--- config.mk ---
export PLATFORM = ihp-sg13g2
export DESIGN_NAME = ir_receiver_sm_flat
export DESIGN_NICKNAME = d
export VERILOG_FILES = /design/src/rtl/ir_receiver_sm_if.sv /design/src/rtl/ir_receiver_sm.sv /design/src/flat_wrapper.sv
export SDC_FILE = /design/constraint.sdc
export NUM_CORES = 1
export LEC_CHECK = 0
export BUFFER_PORTS_ARGS = -buffer_cell sg13g2_buf_1
export CELL_PAD_IN_SITES_DETAIL_PLACEMENT = 0
export CELL_PAD_IN_SITES_GLOBAL_PLACEMENT = 1
export CORE_MARGIN = 20
export CORE_UTILIZATION = 35
export CTS_BUF_LIST = sg13g2_buf_8
export CTS_CLUSTER_DIAMETER = 100
export DETAILED_ROUTE_END_ITERATION = 10
export PLACE_DENSITY = 0.57
export SYNTH_ARGS = -nofsm -noshare
export SYNTH_HDL_FRONTEND = slang
export SYNTH_SLANG_ARGS = --single-unit
--- constraint.sdc ---
create_clock -name CLK -period 2.4 [get_ports CLK]
set_clock_uncertainty 0.2 [all_clocks]
set_input_delay 0 -clock CLK [delete_from_list [all_inputs] [get_ports CLK]]
set_output_delay 0 -clock CLK [all_outputs]
set_load 0.03 [all_outputs]
--- src/rtl/ir_receiver_sm_if.sv ---
// Decoded-command side of the IR car receiver: command word plus outcome strobes.
// The receiver drives it through master; a consumer watches through slave.
interface ir_receiver_sm_if;
    logic [3:0] COMMAND;
    logic       PACKET_VALID;
    logic       PACKET_ERROR;
    logic       BUSY;

    modport master (
        output COMMAND,
        output PACKET_VALID,
        output PACKET_ERROR,
        output BUSY
    );

    modport slave (
        input COMMAND,
        input PACKET_VALID,
        input PACKET_ERROR,
        input BUSY
    );
endinterface

--- src/rtl/ir_receiver_sm.sv ---
// IR car packet receiver: recovers the burst envelope from the raw 36 kHz carrier,
// counts pulses per burst and decodes Start/CarSelect/R/L/B/F into a 4-bit command.
//
// state          | meaning
// ---------------+-----------------------------------------------------------
// ST_IDLE        | no packet in flight; waiting for a Start-length burst
// ST_WAIT_CARSEL | Start accepted; next burst must be a CarSelect
// ST_WAIT_DIR    | collecting direction fields R,L,B,F (field_idx 0..3)
module ir_receiver_sm #(
    parameter int CLK_FREQ         = 100_000_000,
    parameter int CARRIER_FREQ     = 36_000,
    parameter int ENV_HOLD_PERIODS = 2,
    parameter int MIN_BURST        = 10,
    parameter int START_MIN        = 160,
    parameter int CARSEL_MIN       = 35,
    parameter int CARSEL_MAX       = 60,
    parameter int ASSERT_THRESH    = 35,
    parameter int GAP_MAX_PERIODS  = 40
) (
    input  logic              CLK,
    input  logic              RESETN,
    input  logic              IR_IN,
    ir_receiver_sm_if.master  bus
);

    localparam int PERIOD_CYC   = CLK_FREQ / CARRIER_FREQ;
    localparam int ENV_HOLD_CYC = ENV_HOLD_PERIODS * PERIOD_CYC;
    localparam int GAP_CYC      = GAP_MAX_PERIODS * PERIOD_CYC;
    localparam int SIL_W        = $clog2(GAP_CYC + 1);

    localparam logic [SIL_W-1:0] SIL_MAX = '1;
    localparam logic [SIL_W-1:0] HOLD_TC = SIL_W'(ENV_HOLD_CYC - 1);
    localparam logic [SIL_W-1:0] GAP_TC  = SIL_W'(GAP_CYC - 1);

    localparam logic [7:0] MIN_BURST_C  = 8'(MIN_BURST);
    localparam logic [7:0] START_MIN_C  = 8'(START_MIN);
    localparam logic [7:0] CARSEL_MIN_C = 8'(CARSEL_MIN);
    localparam logic [7:0] CARSEL_MAX_C = 8'(CARSEL_MAX);
    localparam logic [7:0] THRESH_C     = 8'(ASSERT_THRESH);

    localparam logic [1:0] ST_IDLE        = 2'd0;
    localparam logic [1:0] ST_WAIT_CARSEL = 2'd1;
    localparam logic [1:0] ST_WAIT_DIR    = 2'd2;

    logic             ir_meta;
    logic             ir_sync;
    logic             ir_prev;
    logic             edge_p;

    logic             env;
    logic [7:0]       pulse_cnt;
    logic [SIL_W-1:0] silence_cnt;
    logic             burst_end;
    logic             gap_expired;

    logic [1:0]       state;
    logic [1:0]       field_idx;
    logic [3:0]       shadow;
    logic [3:0]       shadow_next;
    logic             dir_bit;
    logic [3:0]       command;
    logic             packet_valid;
    logic             packet_error;
    logic             busy;

    always_ff @(posedge CLK or negedge RESETN) begin
        if (!RESETN) begin
            ir_meta <= 1'b0;
            ir_sync <= 1'b0;
            ir_prev <= 1'b0;
            edge_p  <= 1'b0;
        end else begin
            ir_meta <= IR_IN;
            ir_sync <= ir_meta;
            ir_prev <= ir_sync;
            edge_p  <= ir_sync & ~ir_prev;
        end
    end

    // Burst ends on the cycle silence_cnt steps onto the hold count; an edge
    // arriving on that same cycle keeps the burst alive.
    assign burst_end   = env && !edge_p && (silence_cnt == HOLD_TC);
    assign gap_expired = (state != ST_IDLE) && !env && !edge_p && (silence_cnt == GAP_TC);

    always_ff @(posedge CLK or negedge RESETN) begin
        if (!RESETN) begin
            env         <= 1'b0;
            pulse_cnt   <= 8'd0;
            silence_cnt <= '0;
        end else if (edge_p) begin
            env         <= 1'b1;
            silence_cnt <= '0;
            if (pulse_cnt != 8'hFF) begin
                pulse_cnt <= pulse_cnt + 8'd1;
            end
        end else begin
            if (silence_cnt != SIL_MAX) begin
                silence_cnt <= silence_cnt + 1'b1;
            end
            if (burst_end) begin
                env       <= 1'b0;
                pulse_cnt <= 8'd0;
            end
        end
    end

    assign dir_bit = (pulse_cnt >= THRESH_C);

    always_comb begin
        shadow_next = shadow;
        shadow_next[2'd3 - field_idx] = dir_bit;
    end

    always_ff @(posedge CLK or negedge RESETN) begin
        if (!RESETN) begin
            state        <= ST_IDLE;
            field_idx    <= 2'd0;
            shadow       <= 4'd0;
            command      <= 4'd0;
            packet_valid <= 1'b0;
            packet_error <= 1'b0;
            busy         <= 1'b0;
        end else begin
            packet_valid <= 1'b0;
            packet_error <= 1'b0;
            if (burst_end) begin
                case (state)
                    ST_IDLE: begin
                        if (pulse_cnt >= START_MIN_C) begin
                            state <= ST_WAIT_CARSEL;
                            busy  <= 1'b1;
                        end
                    end
                    ST_WAIT_CARSEL: begin
                        if ((pulse_cnt >= CARSEL_MIN_C) && (pulse_cnt <= CARSEL_MAX_C)) begin
                            state     <= ST_WAIT_DIR;
                            field_idx <= 2'd0;
                        end else begin
                            state        <= ST_IDLE;
                            packet_error <= 1'b1;
                            busy         <= 1'b0;
                        end
                    end
                    ST_WAIT_DIR: begin
                        if (pulse_cnt < MIN_BURST_C) begin
                            state        <= ST_IDLE;
                            packet_error <= 1'b1;
                            busy         <= 1'b0;
                        end else begin
                            shadow <= shadow_next;
                            if (field_idx == 2'd3) begin
                                command      <= shadow_next;
                                packet_valid <= 1'b1;
                                state        <= ST_IDLE;
                                busy         <= 1'b0;
                            end else begin
                                field_idx <= field_idx + 2'd1;
                            end
                        end
                    end
                    default: begin
                        state <= ST_IDLE;
                        busy  <= 1'b0;
                    end
                endcase
            end else if (gap_expired) begin
                state        <= ST_IDLE;
                packet_error <= 1'b1;
                busy         <= 1'b0;
            end
        end
    end

    assign bus.COMMAND      = command;
    assign bus.PACKET_VALID = packet_valid;
    assign bus.PACKET_ERROR = packet_error;
    assign bus.BUSY         = busy;

endmodule

--- src/flat_wrapper.sv ---
// flat-port wrapper written by rule: the top's interface ports become plain ports
module ir_receiver_sm_flat 
#(
    parameter int CLK_FREQ         = 100_000_000,
    parameter int CARRIER_FREQ     = 36_000,
    parameter int ENV_HOLD_PERIODS = 2,
    parameter int MIN_BURST        = 10,
    parameter int START_MIN        = 160,
    parameter int CARSEL_MIN       = 35,
    parameter int CARSEL_MAX       = 60,
    parameter int ASSERT_THRESH    = 35,
    parameter int GAP_MAX_PERIODS  = 40
)
  (CLK, RESETN, IR_IN, bus_COMMAND, bus_PACKET_VALID, bus_PACKET_ERROR, bus_BUSY);
  ir_receiver_sm_if bus_i ();
  input  logic CLK;
  input  logic RESETN;
  input  logic IR_IN;
  output wire logic [$bits(bus_i.COMMAND)-1:0] bus_COMMAND;
  output wire logic [$bits(bus_i.PACKET_VALID)-1:0] bus_PACKET_VALID;
  output wire logic [$bits(bus_i.PACKET_ERROR)-1:0] bus_PACKET_ERROR;
  output wire logic [$bits(bus_i.BUSY)-1:0] bus_BUSY;
  assign bus_COMMAND = bus_i.COMMAND;
  assign bus_PACKET_VALID = bus_i.PACKET_VALID;
  assign bus_PACKET_ERROR = bus_i.PACKET_ERROR;
  assign bus_BUSY = bus_i.BUSY;
  ir_receiver_sm #(.CLK_FREQ(CLK_FREQ), .CARRIER_FREQ(CARRIER_FREQ), .ENV_HOLD_PERIODS(ENV_HOLD_PERIODS), .MIN_BURST(MIN_BURST), .START_MIN(START_MIN), .CARSEL_MIN(CARSEL_MIN), .CARSEL_MAX(CARSEL_MAX), .ASSERT_THRESH(ASSERT_THRESH), .GAP_MAX_PERIODS(GAP_MAX_PERIODS)) u_core (.CLK(CLK), .RESETN(RESETN), .IR_IN(IR_IN), .bus(bus_i));
endmodule
# Word-level counts from Yosys, hierarchy flattened
# Cells that the tools add are included.
[totals]
register_bits = 45
[classes]
bitwise = 3
add_sub_neg = 4
magnitude_cmp = 6
mux = 37
n_eq_ne = 14
reduce_logical = 21
[op_table]
columns = ["operator", "n"]
rows = [
  ["$mux W17", 2],
  ["$mux W8", 3],
  ["$mux W2", 9],
  ["$add A17 B1 Y17 const B", 1],
  ["$eq A17 B13 Y1 const B", 1],
  ["$eq A17 B17 Y1 const B", 1],
  ["$mux W1", 17],
  ["$ne A17 B17 Y1 const B", 1],
  ["$reduce_bool A2 Y1", 5],
  ["$add A8 B1 Y8 const B", 1],
  ["$ge A8 B6 Y1 const B", 1],
  ["$ge A8 B8 Y1 const B", 1],
  ["$le A8 B6 Y1 const B", 1],
  ["$lt A8 B4 Y1 const B", 1],
  ["$ne A8 B8 Y1 const B", 1],
  ["$reduce_and A4 Y1", 2],
  ["$logic_and A1 B1 Y1", 7],
  ["$ne A2 B2 Y1 const B", 3],
  ["$ne A3 B3 Y1 const B", 2],
  ["$pmux W2 S3", 1],
  ["$reduce_and A3 Y1", 2],
  ["$reduce_and A5 Y1", 1],
  ["$bwmux W4", 1],
  ["$eq A2 B2 Y1 const B", 2],
  ["other kinds (16)", 18],
]

# Longest topological paths before layout
# Gate-level depths: netlist of run 1.
[logic_depth]
word_depth = 6
ltp_mapped = 7
mapped_depth_nobuf = 6

# Worst setup path after synthesis of run 1
# Ideal clock, no wire load.
[synth_path]
path_type = "register to register"
start = "reg u_core.silence_cnt[12]"
end = "reg u_core.command[0] (netlist: u_core.bus.COMMAND[0])"
setup_slack_ns = 0.928
t_required_ns = 2.078
path_buffers = 0
stages_incl_launch_ff = 7
setup_ns = 0.122
t_arrival_ns = 1.150
cell_sequence = "dfrbpq_1 > nor2b_1 > nand4_1 > nor4_2 > nand4_1 > inv_2 > mux2_1"
[synth_between]
elab_chain_len = 3
[synth_lines]
columns = ["item", "line_no", "text"]
rows = [
  ["start: declaration", "ir_receiver_sm.sv:52", "logic [SIL_W-1:0] silence_cnt;"],
  ["start signal: assignment", "ir_receiver_sm.sv:98", "silence_cnt <= silence_cnt + 1'b1;"],
  ["$eq A17 B13 Y1", "ir_receiver_sm.sv:82", "assign burst_end = env && !edge_p && (silence_cnt == HOLD_TC);"],
  ["$logic_and A1 B1 Y1", "ir_receiver_sm.sv:82", ""],
  ["$reduce_and A4 Y1 (no line)", "-", ""],
  ["end signal: assignment", "ir_receiver_sm.sv:152", "command <= shadow_next;"],
  ["end: declaration", "ir_receiver_sm.sv:61", "logic [3:0] command;"],
]
# Every way passes these cells.
# A chain may end at the register's enable or synchronous reset.

# Worst setup path in the final report of run 1
[layout_path]
start = "reg u_core.silence_cnt[10]"
end = "reg u_core.state[1]"
[layout_between]
elab_chain_len = 4
[layout_lines]
columns = ["item", "line_no", "text"]
rows = [
  ["$eq A17 B13 Y1 or $eq A17 B17 Y1 (tied branches)", "ir_receiver_sm.sv:82, ir_receiver_sm.sv:83", ""],
  ["$logic_and A1 B1 Y1, on equally long branches", "ir_receiver_sm.sv:82, ir_receiver_sm.sv:83", ""],
  ["$ne A4 B4 Y1 (no line), or another cell as far along", "-", ""],
  ["$reduce_and A3 Y1 (no line)", "-", ""],
  ["end signal: assignment", "ir_receiver_sm.sv:116", "state <= ST_IDLE;"],
  ["end signal: assignment", "ir_receiver_sm.sv:130", "state <= ST_WAIT_CARSEL;"],
  ["end signal: assignment", "ir_receiver_sm.sv:136", "state <= ST_WAIT_DIR;"],
  ["end: declaration", "ir_receiver_sm.sv:56", "logic [1:0] state;"],
]
# Several ways; a longest one is shown, not always the timed one.

==> results.txt, run 1 <==
FP Rows = 27
share of cells above drive strength 1 = 0.0412
Synth-to-Final Area Change = 9.51%
Die W = 147 µm
tap cells = 0
Final Setup Violations = 0
dpl ws = 640 ps
P per Cell Area = 379 nW/µm²
PnR Total Power = 1.67 mW
post-CTS sizing = 0
Initial Utilization = 0.369
port bufs = 9
min Tclk post-route = 1770 ps
initial DRC count = 97
first-pass GRT wire length = 10900 µm
CP startpoint kind = register
# DRC = 0
most frequent cell after synthesis = dfrbpq_1
Final Wtd Congestion = 0.471
top cell type by total area after synthesis = dfrbpq_1
status = finished, final reports clean
Max IR drop VDD = 0.00221 V
antenna violations before repair = 0
nets = 268
f_max = 0.565 GHz
vias in the first global route = 1766
max_slew headroom = 0.860
Final ANT Viol Nets = 0
WL Metal2 = 3410 µm
Core Box Area = 10900 µm²
Synth Register Bits = 44
quantity of hold-fixing buffers added after cts = 3
Die H = 147 µm
RSZ-0062 raised after global routing = no
fillcell total = 679
multi-input gate area in the final layout = 1710 µm²
top post-synthesis cells by area = dfrbpq_1 54%, mux2_1 5.4%, nor2_1 4.5%, nor3_1 3.6%, xnor2_1 3.2%
clock root cell = buf_8
synthesized area per cell = 17.0 µm²
most instantiated cells after synthesis = 44 x dfrbpq_1, 25 x nor2_1, 18 x inv_1
crit path max fanout = 8
die area = 21700 µm²
hpwl dp = 4860 µm
Seq/Total Area, Yosys = 0.535
P_leak = 425 nW
worst slew pin tran = 352 ps
clock slew at reported path FFs = 30 ps
Tcrit/Tclk final = 0.738
Clock Sinks = 44
drt wl/cell = 25.3 µm
Inserted Clock Buffers = 9
vias = 1720
final worst slack = 630 ps
DR pass1 iterations = 4
Metal3 WL post-DR = 3280 µm
prevailing post-synth register cell = dfrbpq_1
max-fanout violation count = 0
Synth Cell Area = 4030 µm²
Max clock buf depth = 2
Synth top area share = 0.535
worst-skew pair later-pin latency = 170 ps
WS Path Type = reg2reg
largest net degree at the start of global routing = 9
grt ovf = 0
Max Cap Viol = 0
CTS tree = built
diodes inserted = 0
CP Data Required Time = 2260 ps
H-tree levels = 3
syn_nets = 240
Mapped Cells = 237
crit path DAT = 1630 ps
setup bufs post-CTS = 0
vias per cell = 6.44
Fin. Hold Viols = 0
Worst setup EP type = register
Routed WL = 6750 µm
post-layout util = 0.404
Metal4 Wirelength = 68 µm
IO Count = 10
Slew Viols, Final = 0
Synth Warn # = 1
total track usage = 0.0455
register area = 2160 µm²
Worst Hold Class = reg2reg
setup_tns = 0 ps
unique cell type count in the Yosys netlist = 28
==> cells by family after synthesis <==
| family | count (synthesis) | synth area share |
|---|---|---|
| and+or+nand+nor | 114 | 0.261 |
| xor gates and xnor gates | 10 | 0.0361 |
| buffers and inverters | 26 | 0.0392 |
| AOI/OAI and AO/OA | 31 | 0.0743 |
| muxes | 12 | 0.0541 |
| DFF | 44 | 0.535 |
==> placed cells by master, fill, tap and decap left out, drive strengths merged, types with 4 or more instances in the layout <==
cell / count
nor2: 25
nand2b: 6
xnor2: 9
a21oi: 13
nand3: 9
nand4: 11
buf: 30
nor2b: 8
dfrbpq: 44
nand2: 13
nor4: 6
o21ai: 13
nor3: 16
mux2: 12
and2: 8
inv: 23
and3: 4
==> sequential cells by signal, indices dropped and copies added, names as in the netlist <==
register / count
u_core.ir_meta: 1
u_core.ir_prev: 1
u_core.bus.PACKET_VALID: 1
u_core.env: 1
u_core.bus.PACKET_ERROR: 1
u_core.field_idx: 2
u_core.pulse_cnt: 8
u_core.ir_sync: 1
u_core.edge_p: 1
u_core.bus.BUSY: 1
u_core.bus.COMMAND: 4
u_core.shadow: 3
u_core.state: 2
u_core.silence_cnt: 17
==> through the flow <==
stage | hold WS, ps | instance area (µm²) | cells
floorplan | -168 | 4030 | 237
detailed placement | -115 | 4130 | 251
finish | 2.47 | 4410 | 267
global route | 9.04 | 4410 | 267
global placement | -113 | 4130 | 251
CTS | 6.19 | 4410 | 267
==> report_power, final <==
| group | internal [mW] | switching, mW |
|---|---|---|
| registers | 1.05 | 0.0402 |
| logic | 0.0414 | 0.0567 |
| clock network | 0.281 | 0.201 |
==> critical path, stage by stage (launching register included) <==
cell and delay [ps]:
dfrbpq_1 230, nor2b_1 140, nand4_1 180, nor4_2 240, buf_1 210, buf_1 200, and4_1 180, or2_1 70
==> layout make-up <==
cell class	count	area share
sequential	44	0.489
multi-input combinational	167	0.388
timing repair buffer	24	0.0457
inverter	19	0.0239
clock inverter	4	0.00494
clock buffer	9	0.0481
==> layer usage <==
metal	track usage	vias to the layer above	part of all wire
Metal5	0	-	0
Metal4	0	0	0.010
Metal3	0.0791	12	0.49
Metal2	0.106	794	0.50
Metal1	-	914	-
==> final timing paths <==
check                           depth (start not counted)  slack, ps                               start                                 to
worst max-delay path                                    7        630  u_core.silence_cnt[10]$_DFFE_PN0P_        u_core.state[1]$_DFFE_PN0P_
worst min-delay path                                    0          2            u_core.ir_sync$_DFF_PN0_           u_core.ir_prev$_DFF_PN0_
worst max register to register                          7        630  u_core.silence_cnt[10]$_DFFE_PN0P_        u_core.state[1]$_DFFE_PN0P_
worst min register to register                          0          2            u_core.ir_sync$_DFF_PN0_           u_core.ir_prev$_DFF_PN0_
max in group asynchronous                               4       1220                              RESETN  u_core.silence_cnt[1]$_DFFE_PN0P_
min in group asynchronous                               2        230                              RESETN    u_core.pulse_cnt[5]$_DFFE_PN0P_
No activity file was read; power rests on OpenSTA's default activity.
==> inputs of run 2 (changes only) <==
--- a/config.mk
+++ b/config.mk
@@ -5,6 +5,7 @@
 export SDC_FILE = /design/constraint.sdc
 export NUM_CORES = 1
 export LEC_CHECK = 0
+export ABC_AREA = 1
 export BUFFER_PORTS_ARGS = -buffer_cell sg13g2_buf_1
 export CELL_PAD_IN_SITES_DETAIL_PLACEMENT = 0
 export CELL_PAD_IN_SITES_GLOBAL_PLACEMENT = 1
@@ -13,7 +14,7 @@
 export CTS_BUF_LIST = sg13g2_buf_8
 export CTS_CLUSTER_DIAMETER = 100
 export DETAILED_ROUTE_END_ITERATION = 10
-export PLACE_DENSITY = 0.57
+export PLACE_DENSITY = 0.58
 export SYNTH_ARGS = -nofsm -noshare
 export SYNTH_HDL_FRONTEND = slang
 export SYNTH_SLANG_ARGS = --single-unit
==> constraint.sdc (replaced) <==
create_clock -name CLK -period 1.76 [get_ports CLK]
set_clock_uncertainty 0.2 [all_clocks]
set_input_delay 0 -clock CLK [delete_from_list [all_inputs] [get_ports CLK]]
set_output_delay 0 -clock CLK [all_outputs]
set_load 0.03 [all_outputs]
==> run 2 against run 1 <==
Net effect: via count up 20%; die area rose by 2.3%; global-route usage up 0.77 points; sequential share of layout area is 2.4 points lower; worst setup slack got worse by 480 ps; fmax is 9.7% higher; sequential cell count did not move; clock power grew 36%; non-clock buffer count increased by 11; register-to-register slack got worse by 480 ps; critical path type unchanged.
==> results.txt, run 2 <==
Critical Path Source = u_core.silence_cnt[0]$_DFFE_PN0P_
Core Box Area = 11500 µm²
Max IR drop VDD = 0.00387 V
top cell type by total area after synthesis = dfrbpq_1
Synth Cell Area = 4150 µm²
clock slew at reported path FFs = 30 ps
Inserted Clock Buffers = 9
Worst Hold Class = in2async
first-pass GRT wire length = 13200 µm
initial DRC count = 98
tap cells = 0
Die W = 149 µm
Metal4 Wirelength = 136 µm
Largest register FFs = 17
total track usage = 0.0532
Initial Utilization = 0.362
Synth Warn # = 1
Final Setup Violations = 0
Max Cap Viol = 0
Final ANT Viol Nets = 0
# DRC = 0
grt ovf = 0
drt wl/cell = 24.2 µm
vias per cell = 6.23
status = finished, final reports clean
unique cell type count in the Yosys netlist = 21
RSZ-0062 raised after global routing = no
worst slew pin tran = 241 ps
clock root cell = buf_8
commonest non-fill, non-tap cell in the layout = nand2_1
synthesized area per cell = 14.4 µm²
Routed WL = 8020 µm
CP startpoint kind = register
most frequent cell after synthesis = nand2_1
DR pass1 iterations = 4
most instantiated cells after synthesis = 48 x nand2_1, 44 x dfrbpq_1, 39 x inv_1
setup slack, reg-to-reg = 150 ps
max_slew headroom = 0.904
placed cell area = 4340 µm²
Reg2Reg Capture Point = u_core.silence_cnt[10]$_DFFE_PN0P_
prevailing post-synth register cell = dfrbpq_1
Fin. Hold Viols = 0
Final Wtd Congestion = 0.469
die area = 22200 µm²
largest net degree at the start of global routing = 9
WS Path Type = reg2reg
setup_tns = 0 ps
max-fanout violation count = 0
most frequent cells in the layout = 47 x nand2_1, 44 x dfrbpq_1, 43 x inv_1
port bufs = 9
Worst setup EP type = register
crit path DAT = 1460 ps
CTS tree = built
share of cells above drive strength 1 = 0.0604
IO Count = 10
Min Hold Slack = 0.117 ps
Synth top area share = 0.519
diodes inserted = 0
P_leak = 434 nW
Die H = 149 µm
Seq/Total Area, Yosys = 0.519
P per Cell Area = 464 nW/µm²
FP Rows = 28
Slew Viols, Final = 0
f_max = 0.620 GHz
syn_nets = 291
H-tree levels = 3
CP Data Required Time = 1610 ps
Clock Sinks = 44
crit path max fanout = 6
Tcrit/Tclk final = 0.917
top post-synthesis cells by area = dfrbpq_1 52%, nand2_1 8.4%, o21ai_1 6.8%, a21oi_1 5.9%, nor2_1 5.4%
Mapped Cells = 288
vias = 2063
final instance area = 4640 µm²
final worst slack = 147 ps
Synth Register Bits = 44
PnR Total Power = 2.15 mW
Max clock buf depth = 2
vias in the first global route = 2129
min Tclk post-route = 1610 ps
R2R depth = 7
worst-skew pair later-pin latency = 170 ps
worst r2r src = u_core.silence_cnt[0]$_DFFE_PN0P_
WL Metal2 = 4160 µm
Metal3 WL post-DR = 3710 µm
antenna violations before repair = 0
Top reg by flops = u_core.silence_cnt
hpwl dp = 6130 µm
nets = 332
CP Capture Point = u_core.silence_cnt[10]$_DFFE_PN0P_
Synth-to-Final Area Change = 11.6%
dpl ws = 36.5 ps
-- run 2: cell types whose count changed in the layout (fill, tap and decap cells not counted), sizes merged, moves of 8 or more --
cell,previous run,this run
nand2,13,48
xnor2,9,0
o21ai,13,31
inv,23,44
buf,30,43
and2,8,0
a21oi,13,27
mux2,12,0
-- run 2: how the worst min path moves through the flow --
| stage | endpoint | slack [ps] | from |
|---|---|---|---|
| after floorplan | u_core.ir_meta$_DFF_PN0_ | -170 | IR_IN |
| after global placement | u_core.ir_meta$_DFF_PN0_ | -110 | IR_IN |
| after detailed placement | u_core.ir_meta$_DFF_PN0_ | -110 | IR_IN |
| after CTS | u_core.ir_sync$_DFF_PN0_ | 3 | u_core.ir_meta$_DFF_PN0_ |
| after global routing | u_core.ir_sync$_DFF_PN0_ | 6 | u_core.ir_meta$_DFF_PN0_ |
| final | u_core.silence_cnt[5]$_DFFE_PN0P_ | 0.1 | RESETN |
-- run 2: cells by family after synthesis --
logic type / synth area share
AOI/OAI and AO/OA: 0.132
buffers and inverters: 0.0620
DFF: 0.519
and+or+nand+nor: 0.287
-- run 2: area by class of cell --
cell class / instances / area, µm²
Inverter: 40 / 220
Clock buffer: 9 / 212
Timing Repair Buffer: 35 / 276
Sequential cell: 44 / 2160
Clock inverter: 4 / 21.8
Multi-Input combinational cell: 199 / 1750
Fill cell: 766 / 6840
-- run 2: repair_timing --
item                                    4_1_cts  5_1_grt
hold endpoints to repair                      1        0
hold buffers                                  1        0
setup buffers                                 0        4
resized for setup                             0        3
endpoints found under the setup margin        0        8
-- run 2: power breakdown --
group / internal, mW / switching, mW
Clock: 0.383 / 0.270
Sequential: 1.39 / 0.0187
Combinational: 0.0282 / 0.0605
-- run 2: worst max-delay path, cell delays in order (launching register included) --
cell and delay (ps):
dfrbpq_1 240, nand3_1 190, nor3_2 120, nand4_1 230, nor3_2 160, nand4_1 160, buf_4 120, a21oi_1 60
-- run 2: metal layers --
layer | GRT usage | share of wire
Metal5 | 0 | 0
Metal4 | 0 | 0.017
Metal3 | 0.0853 | 0.46
Metal2 | 0.133 | 0.52
-- run 2: metrics by stage --
stage	utilization	std cells
after detailed placement	0.378	313
after global routing	0.404	331
after floorplan	-	288
final	0.404	331
after global placement	0.378	313
after CTS	0.400	327
==> inputs of run 3 (changes only) <==
--- a/config.mk
+++ b/config.mk
@@ -5,7 +5,6 @@
 export SDC_FILE = /design/constraint.sdc
 export NUM_CORES = 1
 export LEC_CHECK = 0
-export ABC_AREA = 1
 export BUFFER_PORTS_ARGS = -buffer_cell sg13g2_buf_1
 export CELL_PAD_IN_SITES_DETAIL_PLACEMENT = 0
 export CELL_PAD_IN_SITES_GLOBAL_PLACEMENT = 1
@@ -14,7 +13,7 @@
 export CTS_BUF_LIST = sg13g2_buf_8
 export CTS_CLUSTER_DIAMETER = 100
 export DETAILED_ROUTE_END_ITERATION = 10
-export PLACE_DENSITY = 0.58
+export PLACE_DENSITY = 0.57
 export SYNTH_ARGS = -nofsm -noshare
 export SYNTH_HDL_FRONTEND = slang
 export SYNTH_SLANG_ARGS = --single-unit
==> run 3 against run 2 <==
Net effect: hold slack better by 7.2 ps; sequential power up 6%; routed wire length down 19%; utilization up 0.70 points; count of clock-buffer cells in the layout unchanged; critical path type unchanged; worst setup slack better by 28 ps.
==> results.txt, run 3 (same netlist as run 1, synthesis figures left out) <==
Max IR drop VDD = 0.00786 V
tap cells = 0
Die W = 147 µm
Buffers & Inverters on Critical Path = 2
total track usage = 0.0439
CP startpoint kind = register
commonest non-fill, non-tap cell in the layout = dfrbpq_1
H-tree levels = 3
IO Count = 10
antenna violations before repair = 0
hpwl dp = 4890 µm
vias = 1727
CTS tree = built
Worst setup EP type = register
vias per cell = 6.23
drt wl/cell = 23.5 µm
Die H = 147 µm
largest net degree at the start of global routing = 9
worst-skew pair later-pin latency = 170 ps
Worst path max stage delay = 230 ps
vias in the first global route = 1842
status = finished, final reports clean
Worst Hold Class = reg2reg
DR pass1 iterations = 4
final worst slack = 175 ps
# DRC = 0
FP Rows = 27
worst slew pin tran = 304 ps
diodes inserted = 0
max-fanout violation count = 0
placed cell area = 4210 µm²
crit-path most repeated cell = buf_2
CP top delay family = simple AND/OR/NAND/NOR gates
initial DRC count = 59
dpl ws = 179 ps
Max clock buf depth = 2
Top reg by flops = u_core.silence_cnt
Slew Viols, Final = 0
clock root cell = buf_8
die area = 21700 µm²
Core Box Area = 10900 µm²
Initial Utilization = 0.369
Fin. Hold Viols = 0
most frequent cells in the layout = 44 x dfrbpq_1, 27 x buf_1, 25 x nor2_1
Max Cap Viol = 0
Final ANT Viol Nets = 0
first-pass GRT wire length = 10900 µm
RSZ-0062 raised after global routing = no
final instance area = 4490 µm²
P_leak = 417 nW
Clock Sinks = 44
max_slew headroom = 0.879
PnR Total Power = 2.26 mW
CP max-delay cell = nand4_1
Largest register FFs = 17
grt ovf = 0
WS Path Type = reg2reg
P per Cell Area = 503 nW/µm²
Routed WL = 6500 µm
Final Setup Violations = 0
worst path cell trace = nor2b_1 > nand4_1 > nor4_2 > buf_2 > buf_2 > and4_1 > or2_1
setup_tns = 0 ps
share of cells above drive strength 1 = 0.0542
crit path max fanout = 8
port bufs = 9
f_max = 0.631 GHz
clock slew at reported path FFs = 30 ps
nets = 278
min Tclk post-route = 1580 ps
Synth-to-Final Area Change = 11.5%
Inserted Clock Buffers = 9
Final Wtd Congestion = 0.469
Tcrit/Tclk final = 0.901
CP Data Required Time = 1620 ps
crit path DAT = 1440 ps
==> run 3: routing by layer <==
metal | vias up | wire, µm | track usage
Metal1 | 938 | - | -
Metal3 | 11 | 3180 | 0.0793
Metal5 | - | 0 | 0
Metal2 | 778 | 3240 | 0.0984
Metal4 | 0 | 77 | 0
==> run 3: worst register-to-register path, stage by stage (launching register included) <==
cell	delay (ps)
dfrbpq_1	210
nor2b_1	110
nand4_1	230
nor4_2	210
buf_2	160
buf_2	120
and4_1	160
or2_1	80
==> run 3: final cells by class <==
cell class / count / area (µm²)
fillers: 693 / 6440
flip-flops and latches: 44 / 2160
multi-input cells: 167 / 1710
repair buffers: 34 / 281
clock buffers: 9 / 212
inverters: 19 / 105
clock inverters: 4 / 21.8
==> run 3: worst paths after layout <==
kind | start | to | slack, ps | cells after the start
worst max-delay path | u_core.silence_cnt[12]$_DFFE_PN0P_ | u_core.state[1]$_DFFE_PN0P_ | 180 | 7
worst min-delay path | u_core.ir_sync$_DFF_PN0_ | u_core.ir_prev$_DFF_PN0_ | 7 | 0
worst max register to register | u_core.silence_cnt[12]$_DFFE_PN0P_ | u_core.state[1]$_DFFE_PN0P_ | 180 | 7
worst min register to register | u_core.ir_sync$_DFF_PN0_ | u_core.ir_prev$_DFF_PN0_ | 7 | 0
max in group asynchronous | RESETN | u_core.silence_cnt[11]$_DFFE_PN0P_ | 620 | 4
min in group asynchronous | RESETN | u_core.pulse_cnt[6]$_DFFE_PN0P_ | 250 | 2
==> run 3: stage by stage <==
stage | instances | hold WS (ps) | utilization
floorplan | 237 | -168 | -
global route | 277 | 15.0 | 0.411
global placement | 261 | -114 | 0.385
finish | 277 | 7.34 | 0.411
detailed placement | 261 | -116 | 0.385
CTS | 277 | 8.78 | 0.411
==> run 3: where the power goes <==
group	switching (mW)	total, mW	internal (mW)
Sequential	0.0538	1.49	1.43
Clock	0.257	0.639	0.382
Combinational	0.0759	0.134	0.0578
==> run 3: repair_timing <==
action	4_1_cts	5_1_grt
hold buffers	3	0
gates resized for setup	0	0
setup buffers	0	0
hold endpoints to repair	5	0
